===== src/rtl/lsu.sv =====
// Load/store unit: takes one RV32I load or store from the core, runs a single word-aligned
// memory transaction with byte strobes and a timeout, then reports sign/zero-extended data or a fault.
module lsu #(
  parameter int unsigned TIMEOUT_CYCLES = 255
) (
  input  logic        clk,
  input  logic        rst,
  input  logic        req_valid,
  output logic        req_ready,
  input  logic        req_load,
  input  logic        req_store,
  input  logic [31:0] addr,
  input  logic [31:0] wdata,
  input  logic [2:0]  funct3,
  output logic        mem_valid,
  input  logic        mem_ready,
  output logic        mem_we,
  output logic [31:0] mem_addr,
  output logic [31:0] mem_wdata,
  output logic [3:0]  mem_wstrb,
  input  logic [31:0] mem_rdata,
  output logic        done,
  output logic [31:0] rdata,
  output logic        err_misaligned,
  output logic        err_access
);

  typedef enum logic [1:0] {IDLE, ACCESS, DONE} state_e;

  state_e      state_q, state_d;
  logic [31:0] addr_q, addr_d, wdata_q, wdata_d;
  logic [31:0] cnt_q, cnt_d, rdata_q, rdata_d;
  logic [2:0]  funct3_q, funct3_d;
  logic        store_q, store_d, err_mis_q, err_mis_d, err_acc_q, err_acc_d;
  logic        illegal, misaligned;
  logic [31:0] lane, load_val, cnt_inc;

  always_ff @(posedge clk) begin
    if (rst) begin
      state_q   <= IDLE;
      addr_q    <= '0;
      wdata_q   <= '0;
      cnt_q     <= '0;
      rdata_q   <= '0;
      funct3_q  <= '0;
      store_q   <= 1'b0;
      err_mis_q <= 1'b0;
      err_acc_q <= 1'b0;
    end else begin
      state_q   <= state_d;
      addr_q    <= addr_d;
      wdata_q   <= wdata_d;
      cnt_q     <= cnt_d;
      rdata_q   <= rdata_d;
      funct3_q  <= funct3_d;
      store_q   <= store_d;
      err_mis_q <= err_mis_d;
      err_acc_q <= err_acc_d;
    end
  end

  // Illegal encodings take precedence over alignment faults.
  always_comb begin
    illegal = (req_load == req_store)
           || (req_load && (funct3 == 3'd3 || funct3 == 3'd6 || funct3 == 3'd7))
           || (req_store && funct3 >= 3'd3);
    misaligned = ((funct3[1:0] == 2'b01) && addr[0])
              || ((funct3[1:0] == 2'b10) && (addr[1:0] != 2'b00));
  end

  always_comb begin
    lane    = mem_rdata >> {addr_q[1:0], 3'b000};
    cnt_inc = cnt_q + 32'd1;
    case (funct3_q)
      3'd0:    load_val = {{24{lane[7]}}, lane[7:0]};
      3'd1:    load_val = {{16{lane[15]}}, lane[15:0]};
      3'd4:    load_val = {24'd0, lane[7:0]};
      3'd5:    load_val = {16'd0, lane[15:0]};
      default: load_val = lane;
    endcase
  end

  always_comb begin
    state_d   = state_q;
    addr_d    = addr_q;
    wdata_d   = wdata_q;
    cnt_d     = cnt_q;
    rdata_d   = rdata_q;
    funct3_d  = funct3_q;
    store_d   = store_q;
    err_mis_d = err_mis_q;
    err_acc_d = err_acc_q;
    case (state_q)
      IDLE: begin
        if (req_valid) begin
          addr_d    = addr;
          wdata_d   = wdata;
          funct3_d  = funct3;
          store_d   = req_store;
          cnt_d     = '0;
          rdata_d   = '0;
          err_mis_d = 1'b0;
          err_acc_d = 1'b0;
          if (illegal) begin
            err_acc_d = 1'b1;
            state_d   = DONE;
          end else if (misaligned) begin
            err_mis_d = 1'b1;
            state_d   = DONE;
          end else begin
            state_d = ACCESS;
          end
        end
      end
      ACCESS: begin
        // A response arriving in the final timeout cycle still wins.
        if (mem_ready) begin
          rdata_d = store_q ? 32'd0 : load_val;
          state_d = DONE;
        end else if (TIMEOUT_CYCLES != 0 && cnt_inc == TIMEOUT_CYCLES) begin
          err_acc_d = 1'b1;
          state_d   = DONE;
        end else begin
          cnt_d = cnt_inc;
        end
      end
      default: state_d = IDLE;
    endcase
  end

  always_comb begin
    req_ready      = (state_q == IDLE);
    mem_valid      = (state_q == ACCESS);
    done           = (state_q == DONE);
    mem_we         = 1'b0;
    mem_addr       = '0;
    mem_wdata      = '0;
    mem_wstrb      = '0;
    rdata          = done ? rdata_q : 32'd0;
    err_misaligned = done & err_mis_q;
    err_access     = done & err_acc_q;
    if (mem_valid) begin
      mem_we   = store_q;
      mem_addr = {addr_q[31:2], 2'b00};
      if (store_q) begin
        case (funct3_q[1:0])
          2'b00: begin
            mem_wstrb = 4'b0001 << addr_q[1:0];
            mem_wdata = {4{wdata_q[7:0]}};
          end
          2'b01: begin
            mem_wstrb = 4'b0011 << addr_q[1:0];
            mem_wdata = {2{wdata_q[15:0]}};
          end
          default: begin
            mem_wstrb = 4'b1111;
            mem_wdata = wdata_q;
          end
        endcase
      end
    end
  end

endmodule


===== config.mk =====
export PLATFORM = ihp-sg13g2
export DESIGN_NAME = lsu
export DESIGN_NICKNAME = d
export VERILOG_FILES = /design/src/rtl/lsu.sv
export SDC_FILE = /design/constraint.sdc
export NUM_CORES = 1
export LEC_CHECK = 0
export ABC_CLOCK_PERIOD_IN_PS = 2900
export BUFFER_PORTS_ARGS = -buffer_cell sg13g2_buf_4
export CAP_MARGIN = 20
export CORE_ASPECT_RATIO = 0.5
export CORE_MARGIN = 25
export CORE_UTILIZATION = 34
export DETAILED_ROUTE_END_ITERATION = 8
export HOLD_SLACK_MARGIN = 0.03
export PLACE_DENSITY = 0.54
export SETUP_SLACK_MARGIN = 0.15
export SLEW_MARGIN = 15
export SYNTH_ARGS = -nofsm -noshare
export SYNTH_HDL_FRONTEND = slang
export SYNTH_SLANG_ARGS = --single-unit

===== constraint.sdc =====
create_clock -name clk -period 2.9 [get_ports clk]
set_input_delay 0.58 -clock clk [delete_from_list [all_inputs] [get_ports clk]]
set_output_delay 0.58 -clock clk [all_outputs]
set_load 0.005 [all_outputs]

==> impl_metrics.env, run 1 <==
export IMPL_hold_worst_slack_ns=0.294
export IMPL_track_usage_pct=7.49
export IMPL_portBuffers=208
export IMPL_io_pins=211
export IMPL_setup_violations=0
export IMPL_crit_type="reg -> out"
export IMPL_cts_tree="built"
export IMPL_power_share_clock_pct=51.6
export IMPL_hpwl_um=31300
export IMPL_reg2reg_depth=7
export IMPL_seq_area_frac_synth_pct=46.0
export IMPL_crit_chain="nand2b_1 -> inv_1 -> buf_1 -> buf_1 -> buf_1 -> buf_1 -> buf_1 -> and2_1 -> buf_4"
export IMPL_cp_slowest_stage_delay_ns=0.21
export IMPL_nets=1500
export IMPL_grt_setup_unrepaired="false"
export IMPL_yosysWarnings=1
export IMPL_ys_ff_latch=136
export IMPL_grt_pass1_wl_um=58400
export IMPL_syn2layout_area_growth_pct=43.0
export IMPL_grt_ovfl_total=0
export IMPL_core_rowCount=38
export IMPL_diodes=0
export IMPL_grt_pass1_vias=8085
export IMPL_n_tap_cell=0
export IMPL_leakage_nw=1460
export IMPL_r2r_end="cnt_q[27]"
export IMPL_clock_fmax_mhz=431
export IMPL_ys_types=35
export IMPL_drive_above_1_share_pct=18.9
export IMPL_h_tree_depth=5
export IMPL_grt_max_degree=17
export IMPL_cp_start_kind="register"
export IMPL_tns_ns=0
export IMPL_die_h_um=196
export IMPL_final_setup_skew_ns=0.00982
export IMPL_cts_setup_buffers=0
export IMPL_drt_iter0_drc=444
export IMPL_routed_wl_um=38300
export IMPL_avgRoutedWirePerCell_um=27.3
export IMPL_ctsHoldBuffers=0
export IMPL_p_int_w=0.00527
export IMPL_multi_input_area_sq_um=6970
export IMPL_worstPathRequired_ns=2.32
export IMPL_syn_area_per_cell_sq_um=14.5
export IMPL_design_core_area_sq_um=41800
export IMPL_initial_core_util_pct=34.6
export IMPL_swShare_pct=17.7
export IMPL_cts_made_buffers=49
export IMPL_tightest_slew_ns=0.657
export IMPL_syn_inst=998
export IMPL_seqPwrFrac_pct=41.6
export IMPL_r2r_slack_ns=0.77
export IMPL_critPathLaunch="state_q[0]"
export IMPL_worstPathMaxFanout=8
export IMPL_regArea_sq_um=6660
export IMPL_p_per_area_nw_per_um2=309
export IMPL_drtAntennaViolNets=0
export IMPL_synth_flop_cell="dfrbpq_1"
export IMPL_failed_checks="max-fanout violations"
export IMPL_vias=7672
export IMPL_n_fill_cell=2466
export IMPL_cp_common_cell="buf_1"
export IMPL_power_frac_comb_pct=6.8
export IMPL_insertion_delay_ns=0.29
export IMPL_die_w_um=342
export IMPL_cp_arrival_ns=1.74
export IMPL_hp_class="reg -> reg"
export IMPL_drv_fanout=1
export IMPL_switchingPower_w=0.00113
export IMPL_drc=0
export IMPL_clock_sinks=136
export IMPL_vdd_drop_max_v=0.0123
export IMPL_fin_crit_ns=2.32
export IMPL_critPathSlowestCell="dfrbpq_1"
export IMPL_firstDrtPassIters=4
export IMPL_antenna_found_initial=0
export IMPL_reg2reg_from="cnt_q[17]"
export IMPL_die_area_sq_um=66900
export IMPL_clk_path_buf_depth=3
export IMPL_fin_crit_sh_pct=80.0
export IMPL_maxCapViolCount=0
export IMPL_vias_per_cell=5.48
export IMPL_cts_root_buf="buf_16"
export IMPL_status="finished, violations left"
export IMPL_hold_viol_final=0
export IMPL_netlist_area_sq_um=14500
export IMPL_clk_pin_slew_ns=0.02
export IMPL_gp_congestion=0.506
export IMPL_crit_path_end="mem_addr[16]"
export IMPL_ctsResizeCount=0
export IMPL_crit_path_end_kind="output port"
export IMPL_slew_headroom_pct=73.8
export IMPL_slew_violations=0
==> power groups by stage <==
stage / Clock [W] / Combinational, W / Sequential [W]
after floorplan: 0 / 0.000253 / 0.00266
after global placement: 0 / 0.000428 / 0.00268
after detailed placement: 0 / 0.000432 / 0.00268
after CTS: 0.00334 / 0.000434 / 0.00266
after global routing: 0.00344 / 0.000487 / 0.00267
final: 0.00330 / 0.000433 / 0.00266
==> placed cells by master, fill, tap and decap left out, drive strengths merged <==
cell type  synthesis  layout
nor4               7       7
a221oi             5       5
buf               94     353
nand2b             8       8
dfrbpq           136     136
inv               14      22
mux2              32      32
nand2            201     201
xor2               1       1
or2               10      10
and4               2       2
o21ai             39      39
nor3               8       8
nor2b             16      16
or3                2       2
and3               5       5
or4                2       2
a21oi            127     127
tiehi              1     136
a22oi             53      53
a21o              26      26
nand4             10      10
nand3             15      15
mux4               1       1
tielo              1       2
and2              92      92
nand3b             2       2
nor2              88      88
==> registers in the layout, summed over array words and instances (netlist names) <==
signal,flops
store_q,1
wdata_q,32
err_mis_q,1
err_acc_q,1
rdata_q,32
cnt_q,32
addr_q,32
state_q,2
funct3_q,3
==> through the flow <==
step                instances  util [%]  setup WS (ns)  cell area (sq um)  power (W)
floorplan                1134         -           1.27              15500    0.00292
global placement         1344      44.1          0.908              18400    0.00311
detailed placement       1344      44.1          0.818              18400    0.00311
CTS                      1401      49.5          0.559              20700    0.00644
global route             1401      49.5          0.390              20700    0.00660
finish                   1401      49.5          0.580              20700    0.00640
==> routing by layer <==
layer,up-vias,global-route usage [%],wire [um]
Metal1,4137,-,-
Metal2,3437,20.1,22900
Metal3,98,10.8,14900
Metal4,0,0.0254,503
Metal5,-,0,0
==> worst max-delay path: cells and delay by family, from the launching register on <==
kind | cells | cell delay (ns)
buf+inv | 7 | 1.00
simple gates | 2 | 0.26
flops | 1 | 0.21
==> cells by family (layout without fill, tap and decap cells) <==
logic type / count (synthesis) / count (layout) / synth area share, %
simple gates: 468 / 468 / 26.6
compound gates: 250 / 250 / 17.2
flops: 136 / 136 / 46.0
buf+inv: 108 / 375 / 5.69
mux: 33 / 33 / 4.28
other cells: 2 / 138 / 0.100
xor+xnor: 1 / 1 / 0.100
==> synth_stat cells (8+ instances only) <==
master    number  share of area, %
nand2_1      200                10
dfrbpq_1     136                46
a21oi_1      126               7.9
and2_1        92               5.8
nor2_1        88               4.4
buf_1         83               4.2
a22oi_1       53               4.0
o21ai_1       39               2.4
mux2_1        32               4.0
a21o_1        26               2.3
nor2b_1       16               1.0
nand3_1       15              0.94
inv_1         14              0.53
nand4_1       10              0.75
or2_1         10              0.63
nand2b_1       8              0.50
==> final cells by class <==
| class | count | area share, % |
|---|---|---|
| timing repair buffer | 304 | 18.0 |
| tie | 138 | 4.84 |
| clock buffer | 49 | 10.7 |
| multi-input combinational | 752 | 33.7 |
| clock inverter | 8 | 0.210 |
| sequential | 136 | 32.2 |
| inverter | 14 | 0.368 |
==> how the worst min path moves through the flow <==
stage / slack (ns) / to / startpoint / cells after the start
2_1_floorplan: 0.28 / addr_q[10] / addr_q[10] / 2
3_3_place_gp: 0.29 / addr_q[31] / addr_q[31] / 2
3_5_place_dp: 0.29 / addr_q[9] / addr_q[9] / 2
4_1_cts: 0.30 / addr_q[9] / addr_q[9] / 2
5_1_grt: 0.31 / addr_q[5] / addr_q[5] / 2
6_report: 0.29 / addr_q[27] / addr_q[27] / 2
No activity file was read; power rests on OpenSTA's default activity.
==> run 2, diff against run 1 <==
Settings changed: ABC_CLOCK_PERIOD_IN_PS 2900 to 2000, PLACE_DENSITY 0.54 to 0.56.
Clock period 2.9 ns to 2 ns, I/O delays scaled along.
==> run 2 against run 1 <==
  * The run still ends with max-fanout violations unresolved
  * Clock power rose by 45%
  * Worst setup slack got worse by 0.30 ns
  * Clock-buffer cell count did not move
  * Sequential power rose by 45%
  * Non-clock buffer count rose by 14
==> impl_metrics.env, run 2 (synthesized netlist as in run 1, its figures left out) <==
export IMPL_die_w_um=342
export IMPL_cts_tree="built"
export IMPL_drtAntennaViolNets=0
export IMPL_grt_pass1_wl_um=57400
export IMPL_postLayoutCoreUtil_pct=49.9
export IMPL_io_pins=211
export IMPL_clock_sinks=136
export IMPL_final_cell_mix="209 x buf_4, 199 x nand2_1, 136 x dfrbpq_1, 136 x tiehi, 126 x a21oi_1"
export IMPL_firstDrtPassIters=4
export IMPL_track_usage_pct=7.38
export IMPL_wl_metal4_um=171
export IMPL_path_delay_family="buffers and inverters"
export IMPL_grt_max_degree=17
export IMPL_h_tree_depth=5
export IMPL_n_tap_cell=0
export IMPL_diodes=0
export IMPL_portBuffers=208
export IMPL_wl_metal2_um=23000
export IMPL_fin_crit_sh_pct=85.9
export IMPL_path_buf_inv=4
export IMPL_maxCapViolCount=0
export IMPL_initial_core_util_pct=34.6
export IMPL_drt_iter0_drc=434
export IMPL_insertion_delay_ns=0.29
export IMPL_grt_ovfl_total=0
export IMPL_crit_cells=7
export IMPL_vias=7579
export IMPL_routed_wl_um=38200
export IMPL_die_area_sq_um=66900
export IMPL_worstPathMaxFanout=8
export IMPL_setup_violations=0
export IMPL_cts_root_buf="buf_16"
export IMPL_final_setup_skew_ns=0.00730
export IMPL_hp_class="in -> reg"
export IMPL_crit_path_end_kind="output port"
export IMPL_hold_depth=2
export IMPL_tns_ns=0
export IMPL_clock_fmax_mhz=582
export IMPL_gp_congestion=0.520
export IMPL_hpwl_um=31000
export IMPL_crit_type="reg -> out"
export IMPL_fin_crit_ns=1.72
export IMPL_leakage_nw=1450
export IMPL_reg2reg_depth=9
export IMPL_syn2layout_area_growth_pct=44.0
export IMPL_failed_checks="max-fanout violations"
export IMPL_clk_pin_slew_ns=0.02
export IMPL_slew_headroom_pct=77.9
export IMPL_die_h_um=196
export IMPL_worstPathRequired_ns=1.60
export IMPL_cp_start_kind="register"
export IMPL_design_core_area_sq_um=41800
export IMPL_cts_made_buffers=49
export IMPL_nets=1514
export IMPL_drc=0
export IMPL_core_rowCount=38
export IMPL_clk_path_buf_depth=3
export IMPL_drive_above_1_share_pct=19.7
export IMPL_final_common_cell="buf_4"
export IMPL_cp_slowest_stage_delay_ns=0.19
export IMPL_hold_viol_final=0
export IMPL_critPathSlowestCell="dfrbpq_1"
export IMPL_tightest_slew_ns=0.554
export IMPL_p_per_area_nw_per_um2=446
export IMPL_drv_fanout=1
export IMPL_vdd_drop_max_v=0.0190
export IMPL_route_metal3_wl_um=15100
export IMPL_slew_violations=0
export IMPL_avgRoutedWirePerCell_um=27.0
export IMPL_status="finished, violations left"
export IMPL_vias_per_cell=5.36
export IMPL_crit_chain="nand2b_2 -> inv_1 -> nand2_2 -> buf_2 -> buf_1 -> a21oi_1 -> buf_4"
export IMPL_grt_setup_unrepaired="true"
export IMPL_cp_arrival_ns=1.32
export IMPL_ctsHoldBuffers=0
export IMPL_n_fill_cell=2490
export IMPL_grt_pass1_vias=8053
export IMPL_antenna_found_initial=0
[run 2: cell count changes in the layout (fill, tap and decap cells not counted)]
cell      before  now
nand2b_1       8    7
nand2_1      200  199
nand2_2        1    2
inv_2          0    1
buf_2          2   11
buf_1         94   98
nor2b_1       16   15
nand2b_2       0    1
nor2b_2        0    1
buf_4        208  209
inv_1         22   21
[run 2: report_power, final]
part | internal (W) | total [W] | switching, W
sequential | 0.00381 | 0.00386 | 0.0000468
clock | 0.00355 | 0.00478 | 0.00123
combinational | 0.000276 | 0.000638 | 0.000362
[run 2: worst register-to-register path, stage by stage (launching register included)]
cell and delay (ns):
dfrbpq_1 0.24, nand4_1 0.22, or2_1 0.21, nor3_2 0.13
buf_1 0.16, nor2_1 0.07, a221oi_1 0.16, buf_2 0.19
a21oi_1 0.06, a21o_1 0.12
[run 2: worst paths after layout]
path,start,to,slack [ns]
worst max register to register,cnt_q[0],cnt_q[23],0.33
worst min register to register,addr_q[24],addr_q[24],0.29
worst min-delay path,rst,cnt_q[25],0.28
worst max-delay path,state_q[1],mem_wdata[28],0.28
[run 2: timing repair]
action                     in CTS  in global routing
pin swaps                       0                  2
resized for setup               4                  7
setup buffers                   0                  5
cloned                          0                  0
setup endpoints to repair      40                 76
[run 2: cell type report]
class | count | area (sq um) | share of cell area [%]
inverter | 14 | 78.0 | 0.374
multi-input combinational | 752 | 6980 | 33.5
sequential | 136 | 6660 | 32.0
tie | 138 | 1000 | 4.81
timing repair buffer | 318 | 3840 | 18.5
clock buffer | 49 | 2220 | 10.7
clock inverter | 8 | 43.5 | 0.209
[run 2: per-stage QoR]
| stage | instances | hold WS [ns] | setup WS, ns | area, sq um | power [W] |
|---|---|---|---|---|---|
| after global placement | 1353 | 0.288 | 0.294 | 18500 | 0.00451 |
| after detailed placement | 1353 | 0.291 | 0.261 | 18500 | 0.00452 |
| after CTS | 1410 | 0.253 | 0.170 | 20800 | 0.00934 |
| after global routing | 1415 | 0.254 | 0.140 | 20800 | 0.00956 |
| after floorplan | 1134 | 0.277 | 0.388 | 15500 | 0.00423 |
| final | 1415 | 0.283 | 0.281 | 20800 | 0.00928 |
[run 2: metal layers]
| metal | vias to the layer above | track usage (%) | share of wire, % |
|---|---|---|---|
| Metal1 | 4157 | - | - |
| Metal3 | 43 | 10.9 | 39 |
| Metal5 | - | 0 | 0 |
| Metal2 | 3377 | 19.6 | 60 |
| Metal4 | 2 | 0 | 0.45 |
==> run 3, diff against run 2 <==
Settings changed: ABC_CLOCK_PERIOD_IN_PS 2000 to 1850, CORE_MARGIN 25 to 22, PLACE_DENSITY 0.56 to 0.54.
Clock period 2 ns to 1.85 ns, I/O delays scaled along.
==> run 3 against run 2 <==
  * The flow still finishes with violations (max-fanout violations)
  * Worst setup slack worse by 0.072 ns
  * Core utilization is 0.29 points higher
  * Clock skew is 0.0032 ns higher
  * Power is 8.1% higher
  * Register-to-register slack worse by 0.12 ns
  * Global-route usage is 0.31 points higher
  * Via count is 1.1% higher
  * Flip-flop and latch count stayed put
  * Combinational power is 8.9% higher
  * First-iteration DRC count is 11% lower
  * Clock-buffer cell count stayed put
  * Critical endpoint is now cnt_q[30]
  * Largest cell class unchanged
==> impl_metrics.env, run 3 (synthesized netlist as in run 1, its figures left out) <==
export IMPL_grt_ovfl_total=0
export IMPL_nets=1524
export IMPL_hold_viol_final=0
export IMPL_grt_pass1_wl_um=56800
export IMPL_fin_crit_sh_pct=88.7
export IMPL_track_usage_pct=7.69
export IMPL_wl_metal4_um=397
export IMPL_die_w_um=336
export IMPL_final_area_sq_um=21000
export IMPL_routed_wl_um=37400
export IMPL_route_metal3_wl_um=15100
export IMPL_hpwl_um=30400
export IMPL_syn2layout_area_growth_pct=45.0
export IMPL_maxCapViolCount=0
export IMPL_cts_tree="built"
export IMPL_ctsHoldBuffers=0
export IMPL_gp_congestion=0.504
export IMPL_crit_path_end_kind="register"
export IMPL_antenna_found_initial=0
export IMPL_core_rowCount=38
export IMPL_final_cell_mix="213 x buf_4, 199 x nand2_1, 136 x tiehi, 134 x dfrbpq_1, 126 x a21oi_1"
export IMPL_status="finished, violations left"
export IMPL_p_per_area_nw_per_um2=478
export IMPL_wl_metal2_um=21800
export IMPL_final_common_cell="buf_4"
export IMPL_grt_max_degree=17
export IMPL_failed_checks="max-fanout violations"
export IMPL_cts_made_buffers=49
export IMPL_die_area_sq_um=63800
export IMPL_slew_headroom_pct=78.3
export IMPL_h_tree_depth=5
export IMPL_worstPathMaxFanout=8
export IMPL_portBuffers=208
export IMPL_drtAntennaViolNets=0
export IMPL_n_tap_cell=0
export IMPL_tightest_slew_ns=0.544
export IMPL_vias=7664
export IMPL_crit_type="reg -> reg"
export IMPL_cp_start_kind="register"
export IMPL_final_setup_skew_ns=0.0105
export IMPL_design_core_area_sq_um=41900
export IMPL_io_pins=211
export IMPL_leakage_nw=1440
export IMPL_clk_path_buf_depth=3
export IMPL_initial_core_util_pct=34.6
export IMPL_vdd_drop_max_v=0.0120
export IMPL_clock_sinks=136
export IMPL_die_h_um=190
export IMPL_placed_area_sq_um=18600
export IMPL_grt_pass1_vias=8193
export IMPL_clock_fmax_mhz=609
export IMPL_fin_crit_ns=1.64
export IMPL_hp_class="in -> reg"
export IMPL_cp_arrival_ns=1.81
export IMPL_tns_ns=0
export IMPL_drv_fanout=1
export IMPL_drive_above_1_share_pct=21.2
export IMPL_clk_pin_slew_ns=0.02
export IMPL_diodes=0
export IMPL_drt_iter0_drc=386
export IMPL_worstPathRequired_ns=2.02
export IMPL_setup_violations=0
export IMPL_firstDrtPassIters=4
export IMPL_slew_violations=0
export IMPL_avgRoutedWirePerCell_um=26.2
export IMPL_drc=0
export IMPL_grt_setup_unrepaired="false"
export IMPL_insertion_delay_ns=0.29
export IMPL_cts_root_buf="buf_16"
export IMPL_vias_per_cell=5.38
## run 3: cell types whose count changed in the layout (fill, tap and decap cells not counted), sizes merged
cell | before | now
buf | 367 | 377
## run 3: power by group
| group | total (W) | switching, W | internal [W] |
|---|---|---|---|
| Clock | 0.00517 | 0.00132 | 0.00384 |
| Combinational | 0.000695 | 0.000388 | 0.000307 |
| Sequential | 0.00417 | 0.0000490 | 0.00412 |
## run 3: through the flow
step	util (%)	hold WS, ns	worst slack [ns]	power, W	std cells
global placement	44.3	0.285	0.129	0.00488	1356
finish	50.2	0.248	0.209	0.0100	1425
detailed placement	44.3	0.290	0.0456	0.00489	1356
floorplan	-	0.277	0.238	0.00457	1134
CTS	49.8	0.208	0.161	0.0101	1416
global route	50.2	0.198	0.131	0.0103	1425
## run 3: final cells by class
class | count | area (sq um)
clock buffers | 49 | 2220
clock inverters | 8 | 43.5
fillers | 2498 | 20900
inverters | 14 | 85.3
multi-input cells | 752 | 6990
flip-flops and latches | 136 | 6670
tie cells | 138 | 1000
repair buffers | 328 | 3980
## run 3: layer usage
metal	track usage, %	vias to the layer above	part of all wire, %
Metal1	-	4179	-
Metal2	19.9	3416	58
Metal3	11.6	69	41
Metal4	0.115	0	1.1
Metal5	0	-	0
## run 3: path summary, 6_finish.rpt
path	startpoint	to	slack, ns	cells past startpoint
setup / recovery	cnt_q[18]	cnt_q[30]	0.21	9
hold / removal	wdata[19]	wdata_q[19]	0.25	3
setup reg to reg	cnt_q[18]	cnt_q[30]	0.21	9
hold reg to reg	addr_q[15]	addr_q[15]	0.29	2
## run 3: worst max-delay path, stage by stage (launching register included)
cell      delay [ns]
dfrbpq_1        0.23
and4_2          0.22
nand4_1         0.10
buf_2           0.11
nor3_2          0.10
mux2_1          0.20
a221oi_1        0.22
buf_4           0.19
a21oi_1         0.04
a21o_1          0.11
## run 3: what timing repair did
action	4_1_cts	5_1_grt
endpoints found under the setup margin	73	64
pin swaps	1	9
setup buffers	3	9
gates resized for setup	9	25
